Note: the PDK is modified. The flow below ran on IHP SG13G2 with a modified .lib file, in which the cells' delays, pin capacitances and power were randomly rescaled. The results are therefore not those of the original IHP SG13G2. The other PDK files (.lef, .gds, wire RC) are unchanged.

## config.mk

```make
export PLATFORM = ihp-sg13g2
export DESIGN_NAME = spi_burst_slave
export DESIGN_NICKNAME = d
export VERILOG_FILES = /design/src/rtl/spi_burst_pkg.sv /design/src/rtl/spi_bit_shifter.sv /design/src/rtl/spi_burst_slave.sv
export SDC_FILE = /design/constraint.sdc
export NUM_CORES = 1
export LEC_CHECK = 0
export ABC_AREA = 1
export BUFFER_PORTS_ARGS = -buffer_cell sg13g2_buf_2
export CAP_MARGIN = 5
export CORE_ASPECT_RATIO = 1.1
export CORE_MARGIN = 22
export CORE_UTILIZATION = 33
export DETAILED_ROUTE_END_ITERATION = 12
export GPL_TIMING_DRIVEN = 0
export LIB_FILES = /design/modified/sg13g2_stdcell_typ_1p20V_25C.lib
export PLACE_DENSITY = 0.58
export SKIP_CTS_REPAIR_TIMING = 1
export SYNTH_ARGS = -nofsm -noshare
export SYNTH_HDL_FRONTEND = slang
export SYNTH_SLANG_ARGS = --single-unit
```

## constraint.sdc

```tcl
create_clock -name SCLK -period 1.1 [get_ports SCLK]
set_input_delay 0.11 -clock SCLK [delete_from_list [all_inputs] [get_ports SCLK]]
set_output_delay 0.11 -clock SCLK [all_outputs]
set_load 0.05 [all_outputs]
```

## src/rtl/spi_burst_pkg.sv

```systemverilog
// rtl/spi_burst_pkg.sv - opcodes, state encoding and command length for the SPI burst slave
package spi_burst_pkg;

  localparam logic [1:0] OP_RD   = 2'b00;
  localparam logic [1:0] OP_WR   = 2'b01;
  localparam logic [1:0] OP_STAT = 2'b10;
  localparam logic [1:0] OP_RSV  = 2'b11;

  localparam int CMD_LEN = 8;

  typedef enum logic [2:0] {
    IDLE, CMD, ADDR, TURN, RD, WR, STAT, IGNORE
  } state_t;

endpackage

```

## src/rtl/spi_bit_shifter.sv

```systemverilog
// rtl/spi_bit_shifter.sv - parallel-load / serial-in / serial-out shift register, MSB out first
module spi_bit_shifter #(
  parameter int DW = 20
) (
  input  logic          SCLK,
  input  logic          iRSTn,
  input  logic          clr,
  input  logic          load,
  input  logic          shift,
  input  logic [DW-1:0] din,
  input  logic          sin,
  output logic [DW-1:0] q,
  output logic          sout
);

  always_ff @(posedge SCLK or negedge iRSTn) begin
    if (!iRSTn)     q <= '0;
    else if (clr)   q <= '0;
    else if (load)  q <= din;
    else if (shift) q <= {q[DW-2:0], sin};
  end

  assign sout = q[DW-1];

endmodule

```

## src/rtl/spi_burst_slave.sv

```systemverilog
// rtl/spi_burst_slave.sv - SPI slave bridging command/address/burst frames to a word memory port
module spi_burst_slave
  import spi_burst_pkg::*;
#(
  parameter int DW = 20,
  parameter int AW = 5
) (
  input  logic          SCLK,
  input  logic          iRSTn,
  input  logic          iCLR,
  input  logic          CS,
  input  logic          MOSI,
  output logic          MISO,
  output logic [AW-1:0] oADDR,
  output logic          oRd_EN,
  input  logic [DW-1:0] iDATA,
  output logic [DW-1:0] oDATA,
  output logic          oWr_EN,
  output logic          oRd_DONE,
  output logic          oWr_DONE,
  output logic          oFRAME_DONE
);

  localparam int CW = $clog2(((DW > AW) ? DW : AW) + 1);
  localparam logic [CW-1:0] C_DW   = CW'(DW);
  localparam logic [CW-1:0] C_DW1  = CW'(DW - 1);
  localparam logic [CW-1:0] C_DW2  = CW'(DW - 2);
  localparam logic [CW-1:0] C_AW1  = CW'(AW - 1);
  localparam logic [CW-1:0] C_CMD1 = CW'(CMD_LEN - 1);
  localparam logic [CW-1:0] C_ONE  = CW'(1);

  state_t          state, nxt_state;
  logic [CW-1:0]   bit_cnt, nxt_cnt;
  logic [1:0]      op, nxt_op;
  logic [DW-1:0]   pf, nxt_pf;
  logic            abort, nxt_abort;
  logic [7:0]      frame_cnt, nxt_frame_cnt;
  logic            wrote, nxt_wrote;
  logic            nxt_miso, nxt_rd_en, nxt_wr_en, nxt_rd_done, nxt_wr_done, nxt_frame_done;
  logic [AW-1:0]   nxt_addr;
  logic [DW-1:0]   nxt_data;
  logic            sh_clr, sh_load, sh_shift, sh_sout;
  logic [DW-1:0]   sh_din, sh_q, status_word;

  spi_bit_shifter #(.DW(DW)) u_shifter (
    .SCLK  (SCLK),
    .iRSTn (iRSTn),
    .clr   (sh_clr),
    .load  (sh_load),
    .shift (sh_shift),
    .din   (sh_din),
    .sin   (MOSI),
    .q     (sh_q),
    .sout  (sh_sout)
  );

  always_comb begin
    status_word       = '0;
    status_word[DW-1] = abort;
    status_word[7:0]  = frame_cnt;
  end

  always_comb begin
    nxt_state      = state;
    nxt_cnt        = bit_cnt;
    nxt_op         = op;
    nxt_pf         = pf;
    nxt_abort      = abort;
    nxt_frame_cnt  = frame_cnt;
    nxt_wrote      = wrote;
    nxt_miso       = 1'b0;
    nxt_addr       = oADDR;
    nxt_data       = oDATA;
    nxt_rd_en      = 1'b0;
    nxt_wr_en      = 1'b0;
    nxt_rd_done    = 1'b0;
    nxt_wr_done    = 1'b0;
    nxt_frame_done = 1'b0;
    sh_clr         = 1'b0;
    sh_load        = 1'b0;
    sh_shift       = 1'b0;
    sh_din         = iDATA;

    if (oWr_EN) nxt_addr = oADDR + 1'b1;

    if (iCLR) begin
      nxt_state = IDLE;
      nxt_cnt   = '0;
      nxt_op    = OP_RD;
      nxt_pf    = '0;
      nxt_abort = 1'b0;
      nxt_wrote = 1'b0;
      nxt_addr  = '0;
      nxt_data  = '0;
      sh_clr    = 1'b1;
    end else if (CS && state != IDLE) begin
      nxt_state      = IDLE;
      nxt_cnt        = '0;
      nxt_wrote      = 1'b0;
      nxt_frame_done = 1'b1;
      if (state == WR) begin
        // a fully received word still commits on the deselect edge
        if (bit_cnt == C_DW) begin
          nxt_data    = sh_q;
          nxt_wr_en   = 1'b1;
          nxt_wr_done = 1'b1;
        end else if (bit_cnt != '0) begin
          nxt_abort = 1'b1;
        end
        if (wrote || bit_cnt == C_DW) nxt_frame_cnt = frame_cnt + 8'd1;
      end
      if (state == RD && bit_cnt == C_DW) nxt_rd_done = 1'b1;
    end else if (!CS) begin
      case (state)
        IDLE: begin
          sh_shift  = 1'b1;
          nxt_cnt   = C_ONE;
          nxt_state = CMD;
        end
        CMD: begin
          sh_shift = 1'b1;
          nxt_cnt  = bit_cnt + C_ONE;
          if (bit_cnt == C_CMD1) begin
            nxt_cnt = '0;
            nxt_op  = sh_q[CMD_LEN-2 -: 2];
            case (sh_q[CMD_LEN-2 -: 2])
              OP_RD, OP_WR: nxt_state = ADDR;
              OP_STAT:      nxt_state = TURN;
              OP_RSV: begin
                nxt_state = IGNORE;
                nxt_abort = 1'b1;
              end
            endcase
          end
        end
        ADDR: begin
          sh_shift = 1'b1;
          nxt_cnt  = bit_cnt + C_ONE;
          if (bit_cnt == C_AW1) begin
            nxt_cnt  = '0;
            nxt_addr = {sh_q[AW-2:0], MOSI};
            if (op == OP_WR) begin
              nxt_state = WR;
            end else begin
              nxt_rd_en = 1'b1;
              nxt_state = TURN;
            end
          end
        end
        TURN: begin
          sh_load = 1'b1;
          nxt_cnt = '0;
          if (op == OP_STAT) begin
            sh_din    = status_word;
            nxt_abort = 1'b0;
            nxt_state = STAT;
          end else begin
            nxt_state = RD;
          end
        end
        RD: begin
          nxt_miso = sh_sout;
          sh_shift = 1'b1;
          nxt_cnt  = bit_cnt + C_ONE;
          if (bit_cnt == C_DW2) begin
            nxt_rd_en = 1'b1;
            nxt_addr  = oADDR + 1'b1;
          end
          if (oRd_EN) nxt_pf = iDATA;
          // reload edge drives the prefetched MSB directly so the stream has no gap
          if (bit_cnt == C_DW) begin
            nxt_miso    = pf[DW-1];
            sh_shift    = 1'b0;
            sh_load     = 1'b1;
            sh_din      = {pf[DW-2:0], 1'b0};
            nxt_cnt     = C_ONE;
            nxt_rd_done = 1'b1;
          end
        end
        STAT: begin
          nxt_miso = sh_sout;
          sh_shift = 1'b1;
          nxt_cnt  = bit_cnt + C_ONE;
          if (bit_cnt == C_DW1) nxt_state = IGNORE;
        end
        WR: begin
          sh_shift = 1'b1;
          nxt_cnt  = bit_cnt + C_ONE;
          if (bit_cnt == C_DW) begin
            nxt_data    = sh_q;
            nxt_wr_en   = 1'b1;
            nxt_wr_done = 1'b1;
            nxt_wrote   = 1'b1;
            nxt_cnt     = C_ONE;
          end
        end
        IGNORE: ;
      endcase
    end
  end

  always_ff @(posedge SCLK or negedge iRSTn) begin
    if (!iRSTn) begin
      state       <= IDLE;
      bit_cnt     <= '0;
      op          <= OP_RD;
      pf          <= '0;
      abort       <= 1'b0;
      frame_cnt   <= '0;
      wrote       <= 1'b0;
      MISO        <= 1'b0;
      oADDR       <= '0;
      oDATA       <= '0;
      oRd_EN      <= 1'b0;
      oWr_EN      <= 1'b0;
      oRd_DONE    <= 1'b0;
      oWr_DONE    <= 1'b0;
      oFRAME_DONE <= 1'b0;
    end else begin
      state       <= nxt_state;
      bit_cnt     <= nxt_cnt;
      op          <= nxt_op;
      pf          <= nxt_pf;
      abort       <= nxt_abort;
      frame_cnt   <= nxt_frame_cnt;
      wrote       <= nxt_wrote;
      MISO        <= nxt_miso;
      oADDR       <= nxt_addr;
      oDATA       <= nxt_data;
      oRd_EN      <= nxt_rd_en;
      oWr_EN      <= nxt_wr_en;
      oRd_DONE    <= nxt_rd_done;
      oWr_DONE    <= nxt_wr_done;
      oFRAME_DONE <= nxt_frame_done;
    end
  end

endmodule
```

## ihp-sg13g2_excerpts/config.mk

```make
# Some lines of ihp-sg13g2/config.mk
# A value set with ?= is a default, which the design's own settings replace.
export DONT_USE_CELLS += \
sg13g2_lgcp_1 \
sg13g2_sighold \
sg13g2_slgcp_1 \
sg13g2_dfrbp_2
export CORE_MARGIN ?= 17.5
export PLACE_DENSITY ?= 0.65
export MIN_ROUTING_LAYER    ?= Metal2
export MAX_ROUTING_LAYER    ?= Metal5
```

## ihp-sg13g2_excerpts/tech.lef

```lef
# Some lines of ihp-sg13g2/lef/sg13g2_tech.lef
LAYER Metal2
  TYPE ROUTING ;
  DIRECTION VERTICAL ;
  PITCH 0.48 ;
  WIDTH 0.20 ;
END Metal2
LAYER Metal3
  TYPE ROUTING ;
  DIRECTION HORIZONTAL ;
  PITCH 0.42 ;
  WIDTH 0.20 ;
END Metal3
LAYER Metal4
  TYPE ROUTING ;
  DIRECTION VERTICAL ;
  PITCH 0.48 ;
  WIDTH 0.20 ;
END Metal4
LAYER Metal5
  TYPE ROUTING ;
  DIRECTION HORIZONTAL ;
  PITCH 0.42 ;
  WIDTH 0.20 ;
END Metal5
# Some lines of ihp-sg13g2/lef/sg13g2_stdcell.lef
SITE CoreSite
  CLASS CORE ;
  SIZE 0.48 BY 3.78 ;
END CoreSite
```

## ihp-sg13g2_excerpts/setRC.tcl

```tcl
# Some lines of ihp-sg13g2/setRC.tcl
# kohm/um and pF/um, for estimates until the routed wires are extracted.
set_layer_rc -layer Metal2 -resistance 2.53519E-03 -capacitance 1.69121E-04
set_layer_rc -layer Metal3 -resistance 1.54329E-03 -capacitance 1.82832E-04
set_layer_rc -layer Metal4 -resistance 6.31424E-04 -capacitance 1.66454E-04
set_layer_rc -layer Metal5 -resistance 6.84051E-04 -capacitance 8.57431E-05
set_wire_rc -signal -resistance 2.07259E-03 -capacitance 1.73072E-04
set_wire_rc -clock -resistance 2.48603E-03 -capacitance 1.44812E-04
```

## ihp-sg13g2_excerpts/modified/cells.lib

```liberty
/* modified .lib: these are not the original PDK's values */
/* An excerpt, not the whole library; the values are the modified ones that the flow read. Cells:
   for some kinds of gate, the type with the most instances after synthesis of run 1. Some cells of
   the worst setup path after layout of run 1 are included. Delay tables are given for some arcs of
   that path, cut to the rows and columns near its slews and loads. Of an arc's conditions, only
   those that set its delay on the path are kept. The other tables are samples, cut to their first
   index points. Everything else is left out. */
/* /design/modified/sg13g2_stdcell_typ_1p20V_25C.lib (modified) */
library (sg13g2_stdcell_typ_1p20V_25C) {
  delay_model : table_lookup;
  capacitive_load_unit (1,pf);
  leakage_power_unit : "1pW";
  time_unit : "1ns";
  voltage_unit : "1V";
  nom_voltage : 1.2;
  power_lut_template (POWER_7x7ds1) {
    variable_1 : input_transition_time;
    variable_2 : total_output_net_capacitance;
  }
  lu_table_template (TIMING_DELAY_7x7ds1) {
    variable_1 : input_net_transition;
    variable_2 : total_output_net_capacitance;
  }
  power_lut_template (passive_POWER_7x1ds1) {
    variable_1 : input_transition_time;
  }
  cell (sg13g2_a21oi_1) {
    area : 9.072;
    cell_leakage_power : 109.898;
    pin (Y) {
      direction : "output";
      function : "!((A1*A2)+B1)";
      timing () {
        related_pin : "A1";
        timing_sense : negative_unate;
        timing_type : combinational;
        cell_rise (TIMING_DELAY_7x7ds1) {
          index_1 ("0.0186, 0.0966");
          index_2 ("0.001, 0.0234");
          values ( \
            "0.0450338, 0.171555", \
            "0.0697419, 0.202716" \
          );
        }
      }
    }
    pin (A1) {
      direction : "input";
      capacitance : 0.00367698;
      rise_capacitance : 0.00364282;
      fall_capacitance : 0.00371114;
    }
    pin (A2) {
      direction : "input";
      capacitance : 0.00372038;
      rise_capacitance : 0.0037769;
      fall_capacitance : 0.00366386;
    }
    pin (B1) {
      direction : "input";
      capacitance : 0.00351151;
      rise_capacitance : 0.00359754;
      fall_capacitance : 0.0034255;
    }
  }
  cell (sg13g2_buf_1) {
    area : 7.2576;
    cell_leakage_power : 98.1821;
    pin (X) {
      direction : "output";
      function : "A";
    }
    pin (A) {
      direction : "input";
      capacitance : 0.00262553;
      rise_capacitance : 0.00265957;
      fall_capacitance : 0.0025915;
    }
  }
  cell (sg13g2_buf_16) {
    area : 45.36;
    pin (X) {
      direction : "output";
      function : "A";
      timing () {
        related_pin : "A";
        timing_sense : positive_unate;
        timing_type : combinational;
        cell_fall (TIMING_DELAY_7x7ds1) {
          index_1 ("0.0186, 0.0966, 0.174");
          index_2 ("0.001, 0.3744, 0.624");
          values ( \
            "0.0656478, 0.134742, 0.171924", \
            "0.104163, 0.174604, 0.211694", \
            "0.129736, 0.2023, 0.239515" \
          );
        }
      }
    }
    pin (A) {
      direction : "input";
      capacitance : 0.0197779;
      rise_capacitance : 0.0201095;
      fall_capacitance : 0.0194462;
    }
  }
  cell (sg13g2_dfrbpq_1) {
    area : 48.9888;
    cell_leakage_power : 418.623;
    pin (Q) {
      direction : "output";
      function : "IQ";
    }
    pin (CLK) {
      direction : "input";
      capacitance : 0.00299125;
      rise_capacitance : 0.0032069;
      fall_capacitance : 0.00273967;
      internal_power () {
        rise_power (passive_POWER_7x1ds1) {
          index_1 ("0.0186, 0.0966");
          values ( \
            "0.00927931, 0.00895482" \
          );
        }
      }
    }
    pin (D) {
      direction : "input";
      capacitance : 0.00153319;
      rise_capacitance : 0.00152229;
      fall_capacitance : 0.0015441;
    }
    pin (RESET_B) {
      direction : "input";
      capacitance : 0.00549359;
      rise_capacitance : 0.00550432;
      fall_capacitance : 0.00548465;
    }
    ff (IQ,IQN) {
      clear : "RESET_B'";
      clocked_on : "CLK";
      next_state : "D";
    }
  }
  cell (sg13g2_dfrbpq_2) {
    area : 50.8032;
    pin (Q) {
      direction : "output";
      function : "IQ";
      timing () {
        related_pin : "CLK";
        timing_sense : non_unate;
        timing_type : rising_edge;
        cell_fall (TIMING_DELAY_7x7ds1) {
          index_1 ("0.0186, 0.0966, 0.174");
          index_2 ("0.001, 0.0468, 0.078");
          values ( \
            "0.118425, 0.16271, 0.187602", \
            "0.145105, 0.189339, 0.214257", \
            "0.163078, 0.207309, 0.23223" \
          );
        }
      }
    }
    pin (CLK) {
      direction : "input";
      capacitance : 0.00300138;
      rise_capacitance : 0.0032174;
      fall_capacitance : 0.00274937;
    }
    pin (D) {
      direction : "input";
      capacitance : 0.00153714;
      rise_capacitance : 0.0015264;
      fall_capacitance : 0.0015479;
    }
    pin (RESET_B) {
      direction : "input";
      capacitance : 0.00554118;
      rise_capacitance : 0.00555237;
      fall_capacitance : 0.00553186;
    }
    ff (IQ,IQN) {
      clear : "RESET_B'";
      clocked_on : "CLK";
      next_state : "D";
    }
  }
  cell (sg13g2_inv_1) {
    area : 5.4432;
    cell_leakage_power : 61.7431;
    pin (Y) {
      direction : "output";
      function : "!(A)";
      timing () {
        related_pin : "A";
        timing_sense : negative_unate;
        timing_type : combinational;
        cell_fall (TIMING_DELAY_7x7ds1) {
          index_1 ("0.0966, 0.174, 0.3294");
          index_2 ("0.001, 0.0234");
          values ( \
            "0.0313505, 0.0931015", \
            "0.0398214, 0.119997", \
            "0.0505348, 0.160244" \
          );
        }
      }
    }
    pin (A) {
      direction : "input";
      capacitance : 0.00349829;
      rise_capacitance : 0.00356142;
      fall_capacitance : 0.00343517;
    }
  }
  cell (sg13g2_inv_4) {
    area : 10.8864;
    pin (Y) {
      direction : "output";
      function : "!(A)";
      timing () {
        related_pin : "A";
        timing_sense : negative_unate;
        timing_type : combinational;
        cell_rise (TIMING_DELAY_7x7ds1) {
          index_1 ("0.0186, 0.0966, 0.174");
          index_2 ("0.001, 0.0936, 0.156");
          values ( \
            "0.0132009, 0.0666836, 0.100975", \
            "0.0245421, 0.100191, 0.135809", \
            "0.029997, 0.126669, 0.166568" \
          );
        }
      }
    }
    pin (A) {
      direction : "input";
      capacitance : 0.0136897;
      rise_capacitance : 0.0139352;
      fall_capacitance : 0.0134442;
    }
  }
  cell (sg13g2_mux2_1) {
    area : 18.144;
    cell_leakage_power : 298.07;
    pin (X) {
      direction : "output";
      function : "(!S*A0)+(S*A1)";
      timing () {
        related_pin : "A0";
        timing_sense : positive_unate;
        timing_type : combinational;
        cell_rise (TIMING_DELAY_7x7ds1) {
          index_1 ("0.0186, 0.0966, 0.174");
          index_2 ("0.001, 0.0234");
          values ( \
            "0.0707639, 0.134018", \
            "0.102573, 0.166126", \
            "0.12422, 0.188572" \
          );
        }
      }
    }
    pin (A0) {
      direction : "input";
      capacitance : 0.00261372;
      rise_capacitance : 0.00265363;
      fall_capacitance : 0.0025738;
    }
    pin (A1) {
      direction : "input";
      capacitance : 0.00271153;
      rise_capacitance : 0.00275129;
      fall_capacitance : 0.00267178;
    }
    pin (S) {
      direction : "input";
      capacitance : 0.00474729;
      rise_capacitance : 0.00479079;
      fall_capacitance : 0.00470379;
    }
  }
  cell (sg13g2_nand2_1) {
    area : 7.2576;
    cell_leakage_power : 114.556;
    pin (Y) {
      direction : "output";
      function : "!(A*B)";
      internal_power () {
        related_pin : "B";
        rise_power (POWER_7x7ds1) {
          index_1 ("0.0186, 0.0966");
          index_2 ("0.001, 0.0234");
          values ( \
            "0.00109335, 0.00117604", \
            "0.00100784, 0.00109974" \
          );
        }
      }
    }
    pin (A) {
      direction : "input";
      capacitance : 0.00265506;
      rise_capacitance : 0.00269343;
      fall_capacitance : 0.00261668;
    }
    pin (B) {
      direction : "input";
      capacitance : 0.00273987;
      rise_capacitance : 0.00284835;
      fall_capacitance : 0.00263138;
    }
  }
  cell (sg13g2_nand2_2) {
    area : 10.8864;
    pin (Y) {
      direction : "output";
      function : "!(A*B)";
      timing () {
        related_pin : "A";
        timing_sense : negative_unate;
        timing_type : combinational;
        cell_rise (TIMING_DELAY_7x7ds1) {
          index_1 ("0.0186, 0.0966, 0.174");
          index_2 ("0.001, 0.0468");
          values ( \
            "0.0161514, 0.0684875", \
            "0.0307878, 0.102188", \
            "0.0378598, 0.128741" \
          );
        }
      }
    }
    pin (A) {
      direction : "input";
      capacitance : 0.00514429;
      rise_capacitance : 0.00522948;
      fall_capacitance : 0.00505911;
    }
    pin (B) {
      direction : "input";
      capacitance : 0.00525608;
      rise_capacitance : 0.00547613;
      fall_capacitance : 0.00503603;
    }
  }
  cell (sg13g2_nor2_1) {
    area : 7.2576;
    cell_leakage_power : 98.679;
    pin (Y) {
      direction : "output";
      function : "!(A+B)";
    }
    pin (A) {
      direction : "input";
      capacitance : 0.0035576;
      rise_capacitance : 0.00352425;
      fall_capacitance : 0.00359094;
    }
    pin (B) {
      direction : "input";
      capacitance : 0.0034153;
      rise_capacitance : 0.00350154;
      fall_capacitance : 0.00332905;
    }
  }
  cell (sg13g2_nor2_2) {
    area : 10.8864;
    pin (Y) {
      direction : "output";
      function : "!(A+B)";
      timing () {
        related_pin : "A";
        timing_sense : negative_unate;
        timing_type : combinational;
        cell_rise (TIMING_DELAY_7x7ds1) {
          index_1 ("0.0186, 0.0966, 0.174");
          index_2 ("0.001, 0.0234, 0.039, 0.0648");
          values ( \
            "0.0386067, 0.104079, 0.148529, 0.221716", \
            "0.0614735, 0.13416, 0.17939, 0.252992", \
            "0.0730986, 0.157515, 0.205383, 0.280451" \
          );
        }
      }
    }
    pin (A) {
      direction : "input";
      capacitance : 0.00678988;
      rise_capacitance : 0.00673639;
      fall_capacitance : 0.00684338;
    }
    pin (B) {
      direction : "input";
      capacitance : 0.00655705;
      rise_capacitance : 0.00672881;
      fall_capacitance : 0.00638529;
    }
  }
  cell (sg13g2_o21ai_1) {
    area : 9.072;
    cell_leakage_power : 87.3816;
    pin (Y) {
      direction : "output";
      function : "!((A1+A2)*B1)";
      timing () {
        related_pin : "B1";
        timing_sense : negative_unate;
        timing_type : combinational;
        when : "(!A1 * A2)";
        cell_fall (TIMING_DELAY_7x7ds1) {
          index_1 ("0.0186, 0.0966");
          index_2 ("0.001, 0.0234");
          values ( \
            "0.0228994, 0.0940658", \
            "0.038489, 0.123679" \
          );
        }
      }
      internal_power () {
        related_pin : "B1";
        rise_power (POWER_7x7ds1) {
          index_1 ("0.0186, 0.0966, 0.174");
          index_2 ("0.001, 0.0234, 0.039");
          values ( \
            "0.00131187, 0.00170969, 0.00170378", \
            "0.00119306, 0.00152686, 0.00155704", \
            "0.00130792, 0.0014148, 0.00152043" \
          );
        }
      }
    }
    pin (A1) {
      direction : "input";
      capacitance : 0.00330412;
      rise_capacitance : 0.0033949;
      fall_capacitance : 0.00321334;
    }
    pin (A2) {
      direction : "input";
      capacitance : 0.00327379;
      rise_capacitance : 0.00345699;
      fall_capacitance : 0.00309059;
    }
    pin (B1) {
      direction : "input";
      capacitance : 0.00314544;
      rise_capacitance : 0.00323363;
      fall_capacitance : 0.00305725;
    }
  }
  cell (sg13g2_xnor2_1) {
    area : 14.5152;
    cell_leakage_power : 192.819;
    pin (Y) {
      direction : "output";
      function : "!(A^B)";
      timing () {
        related_pin : "A";
        timing_sense : non_unate;
        timing_type : combinational;
        cell_rise (TIMING_DELAY_7x7ds1) {
          index_1 ("0.0186, 0.0966, 0.174");
          index_2 ("0.001, 0.0234, 0.039");
          values ( \
            "0.0516763, 0.177094, 0.26253", \
            "0.0778409, 0.207654, 0.293435", \
            "0.0940948, 0.234049, 0.320571" \
          );
        }
      }
    }
    pin (A) {
      direction : "input";
      capacitance : 0.00702724;
      rise_capacitance : 0.00706873;
      fall_capacitance : 0.00698575;
    }
    pin (B) {
      direction : "input";
      capacitance : 0.00636039;
      rise_capacitance : 0.00638701;
      fall_capacitance : 0.00633376;
    }
  }
}
```

# results with the modified .lib
### Use of the excerpt's cells after synthesis of run 1

Instances and area
* nand2_1: count 172, area of all instances 1248.3 µm²
* o21ai_1: count 116, area of all instances 1052.4 µm²
* inv_1: count 96, area of all instances 522.5 µm²
* dfrbpq_1: count 90, area of all instances 4409.0 µm²
* nor2_1: count 12, area of all instances 87.1 µm²
* xnor2_1: count 11, area of all instances 159.7 µm²
* buf_1: count 8, area of all instances 58.1 µm²
* nand2_2: count 7, area of all instances 76.2 µm²
* nor2_2: count 3, area of all instances 32.7 µm²
* a21oi_1: count 3, area of all instances 27.2 µm²
* mux2_1: count 2, area of all instances 36.3 µm²
* inv_4: count 1, area of all instances 10.9 µm²
* types not in the excerpt (12): count 113, area of all instances 1110.4 µm²
* total: count 634, area of all instances 8830.7 µm²

### Cell delays on the worst setup path of the routed design of run 1

With extracted wires. A load is pins plus wire; the timer also models wire resistance, so a delay can differ from the table's value at that load.

* path type: register to register
* launch clock arrival: 0.3302 ns

Arc by arc
* dfrbpq_2: pins CLK->Q, transitions rise->fall, input wire delay 0.0000 ns, input slew 0.0307 ns, fanout 2, load 0.0187 pF, cell delay 0.1396 ns
* inv_4: pins A->Y, transitions fall->rise, input wire delay 0.0002 ns, input slew 0.0294 ns, fanout 5, load 0.0209 pF, cell delay 0.0269 ns
* nand3_1: pins B->Y, transitions rise->fall, input wire delay 0.0002 ns, input slew 0.0234 ns, fanout 2, load 0.0128 pF, cell delay 0.0999 ns
* nor2_2: pins A->Y, transitions fall->rise, input wire delay 0.0002 ns, input slew 0.1007 ns, fanout 2, load 0.0170 pF, cell delay 0.1142 ns
* buf_8: pins A->X, transitions rise->rise, input wire delay 0.0003 ns, input slew 0.0886 ns, fanout 4, load 0.0360 pF, cell delay 0.1076 ns
* inv_4: pins A->Y, transitions rise->fall, input wire delay 0.0005 ns, input slew 0.0345 ns, fanout 2, load 0.0155 pF, cell delay 0.0230 ns
* nor2_2: pins A->Y, transitions fall->rise, input wire delay 0.0000 ns, input slew 0.0158 ns, fanout 3, load 0.0265 pF, cell delay 0.1116 ns
* inv_1: pins A->Y, transitions rise->fall, input wire delay 0.0007 ns, input slew 0.1279 ns, fanout 1, load 0.0056 pF, cell delay 0.0489 ns
* nand2_2: pins A->Y, transitions fall->rise, input wire delay 0.0000 ns, input slew 0.0330 ns, fanout 2, load 0.0211 pF, cell delay 0.0432 ns
* inv_4: pins A->Y, transitions rise->fall, input wire delay 0.0003 ns, input slew 0.0632 ns, fanout 2, load 0.0266 pF, cell delay 0.0357 ns
* buf_16: pins A->X, transitions fall->fall, input wire delay 0.0003 ns, input slew 0.0260 ns, fanout 6, load 0.0464 pF, cell delay 0.0773 ns
* buf_16: pins A->X, transitions fall->fall, input wire delay 0.0019 ns, input slew 0.0255 ns, fanout 3, load 0.0290 pF, cell delay 0.0742 ns
* buf_16: pins A->X, transitions fall->fall, input wire delay 0.0004 ns, input slew 0.0224 ns, fanout 8, load 0.0429 pF, cell delay 0.0751 ns
* nand2_2: pins A->Y, transitions fall->rise, input wire delay 0.0008 ns, input slew 0.0247 ns, fanout 1, load 0.0055 pF, cell delay 0.0225 ns
* o21ai_1: pins B1->Y, transitions rise->fall, input wire delay 0.0000 ns, input slew 0.0219 ns, fanout 1, load 0.0043 pF, cell delay 0.0342 ns

* data arrival time: 1.3701 ns
* data required time: 1.3500 ns
* slack: -0.0201 ns

# results with the modified .lib
==> results of run 1 <==
==> registers in the layout, indices dropped and copies added (netlist names), 2 cells and up <==
register     flops
oADDR            5
oDATA           20
op               2
state            3
frame_cnt        8
pf              20
u_shifter.q     20
bit_cnt          5
==> kinds of logic (layout without fill, tap and decap cells) <==
family | count (synthesis) | in the layout
AOI/OAI and AO/OA | 121 | 121
xor gates and xnor gates | 12 | 12
buffers and inverters | 123 | 295
DFF | 90 | 90
muxes | 2 | 2
and+or+nand+nor | 286 | 286
==> layout by cell type (no fill, tap or decap), drive strengths merged <==
cell         instances
nand2b              32
dfrbpq              90
nand3               52
xor2                 1
nand2              179
mux2                 2
o21ai              116
nor2                15
buf                171
a21oi                3
nor2b                1
dlygate4sd3         22
xnor2               11
nand3b               1
nand4                6
a21o                 2
inv                102
==> where the power goes <==
part	internal [mW]	switching, mW	total (mW)
clock network	1.74	1.14	2.88
registers	3.78	0.0438	3.83
logic	0.165	0.358	0.523
total	5.69	1.54	7.23
==> final cells by class <==
| class | count | share of cell area, % |
|---|---|---|
| plain buffers | 19 | 2.16 |
| flip-flops and latches | 90 | 38.4 |
| inverters | 102 | 5.28 |
| multi-input cells | 421 | 32.5 |
| repair buffers | 151 | 14.7 |
| clock buffers | 23 | 6.98 |
==> worst paths after layout <==
kind	start	endpoint	slack, ns	cells after the start
worst max-delay path	bit_cnt[3]	oDATA[16]	-0.02	14
worst min-delay path	CS	oFRAME_DONE	0.04	4
worst max register to register	bit_cnt[3]	oDATA[16]	-0.02	14
worst min register to register	oDATA[13]	oDATA[13]	0.20	2
max in group asynchronous	iRSTn	oDATA[4]	0.33	4
min in group asynchronous	iRSTn	state[0]	0.16	2
==> per-stage QoR <==
| stage | util (%) | cell area (µm²) | power, mW | std cells | TNS, ns |
|---|---|---|---|---|---|
| floorplan | - | 8830 | 4.08 | 634 | 0 |
| global placement | 35.3 | 9330 | 4.25 | 689 | -38.89 |
| detailed placement | 36.3 | 9590 | 4.27 | 725 | -19.97 |
| CTS | 39.3 | 10400 | 7.17 | 748 | -18.09 |
| global route | 43.5 | 11500 | 7.46 | 806 | -1.80 |
| finish | 43.5 | 11500 | 7.23 | 806 | -0.117 |
==> per-layer routing <==
metal   part of all wire (%)  wire length (µm)  vias up  GRT usage (%)
Metal1                     -                 -     2422              -
Metal2                    51             10200     2082           14.6
Metal3                    45              8980      112           10.0
Metal4                   3.2               638        0              0
Metal5                     0                 0        -              0
==> worst max-delay path: stages (launching register included) <==
cell and delay, ns:
dfrbpq_2 0.14, inv_4 0.03, nand3_1 0.10, nor2_2 0.11, buf_8 0.11, inv_4 0.02
nor2_2 0.11, inv_1 0.05, nand2_2 0.04, inv_4 0.04, buf_16 0.08, buf_16 0.07
buf_16 0.08, nand2_2 0.02, o21ai_1 0.03
==> impl_metrics.env, run 1 <==
export IMPL_dieWidth_um=200
export IMPL_vias_per_cell=5.73
export IMPL_crit_type="reg -> reg"
export IMPL_p_leak_nw=1160
export IMPL_finalCriticalPeriod_ns=1.12
export IMPL_grt_max_degree=17
export IMPL_cts_tree="built"
export IMPL_cts_sinks=90
export IMPL_synth_top_area_share_pct=49.9
export IMPL_finClkSkew_ns=0.00624
export IMPL_preCtsSetupSlack_ns=-0.465
export IMPL_synth_common_cells="nand2_1, o21ai_1, inv_1"
export IMPL_grt_pass1_wl_mm=29.4
export IMPL_synthCells=634
export IMPL_fmax_mhz=893
export IMPL_ys_types=24
export IMPL_core_um2=26500
export IMPL_drtIter0Drc=210
export IMPL_drv_cap=0
export IMPL_nWellTaps=0
export IMPL_wl_mm=19.8
export IMPL_yosysMostFrequentCell="nand2_1"
export IMPL_worst_slack_ns=-0.0201
export IMPL_layout_nets=827
export IMPL_layout_drive_gt1_share_pct=21.7
export IMPL_clk_latency_ns=0.33
export IMPL_drv_fanout=1
export IMPL_syn2layout_area_growth_pct=30.4
export IMPL_hp_class="in -> reg"
export IMPL_vias=4616
export IMPL_synthSimpleGateAreaFrac_pct=26.0
export IMPL_synth_avg_cell_area_um2=13.9
export IMPL_outcome="complete, but fails checks"
export IMPL_power_density_nw_per_um2=628
export IMPL_violations="fanout limit, setup timing"
export IMPL_cp_required_ns=1.35
export IMPL_rsz0062_at_grt="true"
export IMPL_ioPinCount=56
export IMPL_path_clk_slew_ns=0.03
export IMPL_finalHoldViolCount=0
export IMPL_final_period_utilization_pct=102
export IMPL_crit_arrival_ns=1.37
export IMPL_worst_pin_slew_ns=0.263
export IMPL_row_count=45
export IMPL_die_h_um=216
export IMPL_fill_cells=1635
export IMPL_syn_area_um2=8830
export IMPL_end_kind="flip-flop"
export IMPL_synth_area_leaders="dfrbpq_1, nand2_1, o21ai_1"
export IMPL_synth_top_area_cell="dfrbpq_1"
export IMPL_slew_headroom_pct=89.5
export IMPL_yosys_warnings=1
export IMPL_dr_pass1_iters=4
export IMPL_critical_path_max_fanout=8
export IMPL_ys_seq_area_share_pct=49.9
export IMPL_setup_viol=10
export IMPL_cts_made_buffers=17
export IMPL_synth_comb_area_leader="simple AND/OR/NAND/NOR gates"
export IMPL_cts_htree_levels=4
export IMPL_startpoint_type="flip-flop"
export IMPL_seq_area_um2=4420
export IMPL_grt_remaining_overflow=0
export IMPL_clk_path_buf_depth=2
export IMPL_hpwl_mm=15.3
export IMPL_slew_viol_final=0
export IMPL_peakVddDrop_mv=42.5
export IMPL_antenna_cells=0
export IMPL_synth_xor_xnor_area_share_pct=1.97
export IMPL_io_buffers=55
export IMPL_start_util_pct=33.4
export IMPL_muxShareOfSynthArea_pct=0.411
export IMPL_die_area_um2=43100
export IMPL_grt_pass1_vias=4626
export IMPL_cts_root_buffer="buf_8"
export IMPL_gp_congestion=0.496
export IMPL_drc_errors=0
export IMPL_wl_per_cell_um=24.5
export IMPL_hold_slack_ns=0.0429
export IMPL_synthFlopType="dfrbpq_1"
export IMPL_synth_nets=659
export IMPL_ys_ff_latch=90
export IMPL_antenna_found_initial=0
export IMPL_synth_compound_area_share_pct=12.5
export IMPL_ant_nets=0
export IMPL_track_usage_pct=6.04
export IMPL_multi_input_area_um2=3750
Power figures use the tool's default switching activity.
==> run 2: changes to the inputs <==
Settings changed: HOLD_SLACK_MARGIN from default to 0.12.
# results with the modified .lib
==> run 2 against run 1 <==
The flow still finishes with violations (fanout limit, setup timing). Die area unchanged. Power up 0.12%. Setup slack worse by 0.0048 ns. Critical path depth unchanged. Via count up 0.11%. Global-route usage unchanged. Wire length up 0.22%. Clock skew about the same.
==> impl_metrics.env, run 2 (synthesis gave the netlist of run 1 again) <==
export IMPL_dieWidth_um=200
export IMPL_drtIter0Drc=203
export IMPL_crit_type="reg -> reg"
export IMPL_antenna_found_initial=0
export IMPL_fmax_mhz=889
export IMPL_grt_remaining_overflow=0
export IMPL_wl_per_cell_um=24.5
export IMPL_grt_pass1_vias=4626
export IMPL_end_kind="flip-flop"
export IMPL_violations="fanout limit, setup timing"
export IMPL_rsz0062_at_grt="true"
export IMPL_nWellTaps=0
export IMPL_crit_arrival_ns=1.37
export IMPL_row_count=45
export IMPL_wirelength_metal2_mm=10.2
export IMPL_antenna_cells=0
export IMPL_clk_latency_ns=0.33
export IMPL_cp_depth=14
export IMPL_p_leak_nw=1150
export IMPL_top_layer="Metal4"
export IMPL_route_metal4_wl_um=648
export IMPL_fill_cells=1638
export IMPL_clk_path_buf_depth=2
export IMPL_layout_drive_gt1_share_pct=21.6
export IMPL_largestRegisters="oDATA: 20 flops, pf: 20 flops, u_shifter.q: 20 flops"
export IMPL_worst_hold_path_num_cells=5
export IMPL_die_h_um=216
export IMPL_slew_headroom_pct=89.6
export IMPL_slew_viol_final=0
export IMPL_layout_nets=831
export IMPL_slowest_delay_ns=0.14
export IMPL_cp_num_buf_inv=8
export IMPL_hpwl_mm=15.3
export IMPL_layout_commonest_cell="nand2_1"
export IMPL_cts_sinks=90
export IMPL_path_cells="inv_4 > nand3_1 > nor2_2 > buf_8 > inv_4 > nor2_2 > inv_1 > nand2_2 > inv_4 > buf_16 > buf_16 > buf_16 > nand2_2 > o21ai_1"
export IMPL_cp_top_family="buffers and inverters"
export IMPL_hold_slack_ns=0.151
export IMPL_setup_viol=8
export IMPL_io_buffers=55
export IMPL_crit_slowest_cell="dfrbpq_2"
export IMPL_worst_pin_slew_ns=0.260
export IMPL_track_usage_pct=6.04
export IMPL_drv_fanout=1
export IMPL_startpoint_type="flip-flop"
export IMPL_worst_slack_ns=-0.0249
export IMPL_worstRegToRegCells=14
export IMPL_cp_endpoint="oDATA[16]"
export IMPL_syn2layout_area_growth_pct=31.2
export IMPL_cts_htree_levels=4
export IMPL_vias_per_cell=5.70
export IMPL_holdCritStartpoint="iCLR"
export IMPL_r2r_end="oDATA[16]"
export IMPL_start_util_pct=33.4
export IMPL_finalCriticalPeriod_ns=1.12
export IMPL_outcome="complete, but fails checks"
export IMPL_ant_nets=0
export IMPL_cp_required_ns=1.35
export IMPL_peakVddDrop_mv=40.0
export IMPL_cts_root_buffer="buf_8"
export IMPL_drc_errors=0
export IMPL_cts_tree="built"
export IMPL_wl_metal3_mm=8.97
export IMPL_cp_startpoint="bit_cnt[3]"
export IMPL_finalHoldViolCount=0
export IMPL_drv_cap=0
export IMPL_hp_class="in -> reg"
export IMPL_gp_congestion=0.496
export IMPL_path_clk_slew_ns=0.03
export IMPL_setup_tns_ns=-0.147
export IMPL_layout_common_cells="nand2_1, o21ai_1, inv_1"
export IMPL_power_density_nw_per_um2=625
export IMPL_grt_pass1_wl_mm=29.4
export IMPL_cts_made_buffers=17
export IMPL_vias=4621
export IMPL_ioPinCount=56
export IMPL_wl_mm=19.8
export IMPL_core_um2=26500
export IMPL_finClkSkew_ns=0.00630
export IMPL_final_period_utilization_pct=102
export IMPL_die_area_um2=43100
export IMPL_r2r_start="bit_cnt[3]"
export IMPL_r2r_slack_ns=-0.02
export IMPL_dr_pass1_iters=4
export IMPL_grt_max_degree=17
export IMPL_critical_path_max_fanout=8
## run 2: cell types whose count changed in the layout (fill, tap and decap cells not counted)
cell / before / now
dlygate4sd3_1: 22 / 26
## run 2: worst reg2reg max path: cells and delay by family (launching register included)
family                 cells  stage delay (ns)
buffers and inverters      8             0.49
AND/OR/NAND/NOR            5             0.39
flip-flops                 1             0.14
AO/OA/AOI/OAI              1             0.03
## run 2: layout make-up
class	count	area, µm²	area share [%]
multi-input cells	421	3750	32.4
clock buffers	23	804	6.94
flip-flops and latches	90	4420	38.1
repair buffers	155	1760	15.2
inverters	102	608	5.25
plain buffers	19	249	2.15
## run 2: per-stage QoR
stage | util (%) | std cells | area (µm²) | setup WS [ns] | power (mW)
final | 43.8 | 810 | 11600 | -0.0249 | 7.24
after global routing | 43.8 | 810 | 11600 | -0.0898 | 7.47
after CTS | 39.3 | 748 | 10400 | -0.483 | 7.17
after detailed placement | 36.3 | 725 | 9590 | -0.465 | 4.27
after global placement | 35.3 | 689 | 9330 | -0.405 | 4.25
after floorplan | - | 634 | 8830 | 0.172 | 4.08
## run 2: power breakdown
part           total (mW)  internal, mW  switching (mW)
sequential           3.82          3.78          0.0436
clock                2.88          1.74            1.14
combinational       0.533         0.172           0.361
## run 2: worst min path at each step
stage / end / slack, ns
6_report: oADDR[1] / 0.15
4_1_cts: pf[18] / -0.09
5_1_grt: oADDR[4] / 0.14
3_3_place_gp: pf[15] / 0.20
2_1_floorplan: MISO / 0.18
3_5_place_dp: pf[15] / 0.20
## run 2: layer usage
layer,up-vias,GRT usage [%]
Metal1,2429,-
Metal2,2085,14.6
Metal3,107,10.0
Metal4,0,0
Metal5,-,0
==> run 3: changes to the inputs <==
Settings changed: REMOVE_ABC_BUFFERS from default to 1.
# results with the modified .lib
==> run 3 against run 2 <==
The run still ends with fanout limit, setup timing unresolved. Critical path depth down 1. Power shrank 1.1%. Final cell count shrank 1.2%. Die area unchanged. Register-to-register slack improved by 0.02 ns. Non-clock buffer count is 10 lower. Wire length shrank 2.5%. Cell area is 2.9% lower. Hold slack better by 0.0038 ns. Critical endpoint is now u_shifter.q[16].
==> impl_metrics.env, run 3 (synthesis gave the netlist of run 1 again) <==
export IMPL_io_buffers=55
export IMPL_cp_required_ns=1.35
export IMPL_crit_type="reg -> reg"
export IMPL_drv_cap=0
export IMPL_cts_root_buffer="buf_8"
export IMPL_largestRegisters="oDATA: 20 flops, pf: 20 flops, u_shifter.q: 20 flops"
export IMPL_violations="fanout limit, setup timing"
export IMPL_clk_latency_ns=0.33
export IMPL_worst_pin_slew_ns=0.261
export IMPL_fill_cells=1674
export IMPL_r2r_slack_ns=-0.005
export IMPL_die_h_um=216
export IMPL_antenna_found_initial=0
export IMPL_finalHoldViolCount=0
export IMPL_grt_pass1_vias=4413
export IMPL_gp_congestion=0.490
export IMPL_worstRegToRegCells=13
export IMPL_track_usage_pct=6.00
export IMPL_outcome="complete, but fails checks"
export IMPL_critical_path_max_fanout=8
export IMPL_clk_path_buf_depth=2
export IMPL_slowest_delay_ns=0.14
export IMPL_vias=4574
export IMPL_setup_tns_ns=-0.00487
export IMPL_grt_pass1_wl_mm=29.2
export IMPL_hold_slack_ns=0.155
export IMPL_postPlaceCellArea_um2=9450
export IMPL_cp_top_family="simple AND/OR/NAND/NOR gates"
export IMPL_path_clk_slew_ns=0.03
export IMPL_power_density_nw_per_um2=636
export IMPL_start_util_pct=33.4
export IMPL_cts_tree="built"
export IMPL_cts_htree_levels=4
export IMPL_row_count=45
export IMPL_hpwl_mm=15.1
export IMPL_dr_pass1_iters=4
export IMPL_crit_arrival_ns=1.35
export IMPL_drc_errors=0
export IMPL_fmax_mhz=905
export IMPL_slew_headroom_pct=89.6
export IMPL_core_um2=26500
export IMPL_syn2layout_area_growth_pct=27.4
export IMPL_die_area_um2=43100
export IMPL_crit_top_cell="nand3_1"
export IMPL_path_cells="buf_8 > inv_8 > nand3_1 > inv_1 > nand2b_1 > nand2_1 > nand3_1 > buf_8 > buf_16 > nand2_1 > nand3_1 > nand2b_1 > o21ai_1"
export IMPL_layout_commonest_cell="nand2_1"
export IMPL_layout_drive_gt1_share_pct=17.1
export IMPL_nWellTaps=0
export IMPL_dieWidth_um=200
export IMPL_drv_fanout=1
export IMPL_worst_slack_ns=-0.00487
export IMPL_ant_nets=0
export IMPL_grt_max_degree=17
export IMPL_peakVddDrop_mv=27.1
export IMPL_r2r_end="u_shifter.q[16]"
export IMPL_worst_hold_path_num_cells=5
export IMPL_finClkSkew_ns=0.00396
export IMPL_holdPathEnd="oADDR[0]"
export IMPL_fin_area_um2=11300
export IMPL_cp_num_buf_inv=5
export IMPL_r2r_start="state[2]"
export IMPL_setup_viol=1
export IMPL_finalCriticalPeriod_ns=1.10
export IMPL_antenna_cells=0
export IMPL_wl_per_cell_um=24.1
export IMPL_cts_made_buffers=17
export IMPL_final_period_utilization_pct=100
export IMPL_rsz0062_at_grt="true"
export IMPL_slew_viol_final=0
export IMPL_layout_common_cells="nand2_1, o21ai_1, inv_1"
export IMPL_p_leak_nw=1160
export IMPL_hp_class="in -> reg"
export IMPL_cts_sinks=90
export IMPL_wl_mm=19.3
export IMPL_vias_per_cell=5.72
export IMPL_holdCritStartpoint="iCLR"
export IMPL_drtIter0Drc=238
export IMPL_layout_nets=821
export IMPL_end_kind="flip-flop"
export IMPL_startpoint_type="flip-flop"
export IMPL_grt_remaining_overflow=0
export IMPL_ioPinCount=56
export IMPL_crit_slowest_cell="dfrbpq_2"
-- run 3: changes by cell type in the layout (fill, tap and decap cells not counted), sizes merged --
cell and delta:
dlygate4sd3 -2, buf -8
-- run 3: per-layer routing --
layer / routed length (µm) / track usage, % / up-vias
Metal5: 0 / 0 / -
Metal4: 534 / 0.0630 / 0
Metal3: 8780 / 9.81 / 98
Metal2: 10000 / 14.7 / 2063
Metal1: - / - / 2413
-- run 3: layout make-up --
cell class              count  area [µm²]  share of cell area [%]
multi-input cells         421        3640                    32.4
flip-flops and latches     90        4420                    39.3
repair buffers            164        1790                    15.9
inverters                 102         591                    5.26
clock buffers              23         804                    7.14
-- run 3: metrics by stage --
step	worst slack (ns)	power, mW	cells	utilization, %
after floorplan	0.0799	4.06	613	-
after global placement	-0.433	4.23	668	34.4
after detailed placement	-0.672	4.26	718	35.7
after CTS	-0.687	7.12	741	38.8
after global routing	-0.0946	7.39	800	42.5
final	-0.00487	7.16	800	42.5
-- run 3: worst max-delay path by stage --
stage               depth (start not counted)  startpoint  slack [ns]              end
global placement                            1       iRSTn       -0.43        oDATA[14]
CTS                                        13  bit_cnt[2]       -0.69   u_shifter.q[0]
global route                               13    state[2]       -0.09   u_shifter.q[0]
floorplan                                   8  bit_cnt[2]        0.08         oDATA[4]
finish                                     13    state[2]      -0.005  u_shifter.q[16]
detailed placement                         13  bit_cnt[2]       -0.67  u_shifter.q[18]
-- run 3: report_power, final --
group	total, mW	switching, mW	internal, mW
Clock	2.86	1.11	1.74
Combinational	0.478	0.335	0.143
Sequential	3.82	0.0398	3.78
-- run 3: worst register-to-register path: cells and delay by family (launching register included) --
family	cells	stage delay, ns
AND/OR/NAND/NOR	7	0.49
buffers and inverters	5	0.37
AO/OA/AOI/OAI	1	0.03
flip-flops	1	0.14
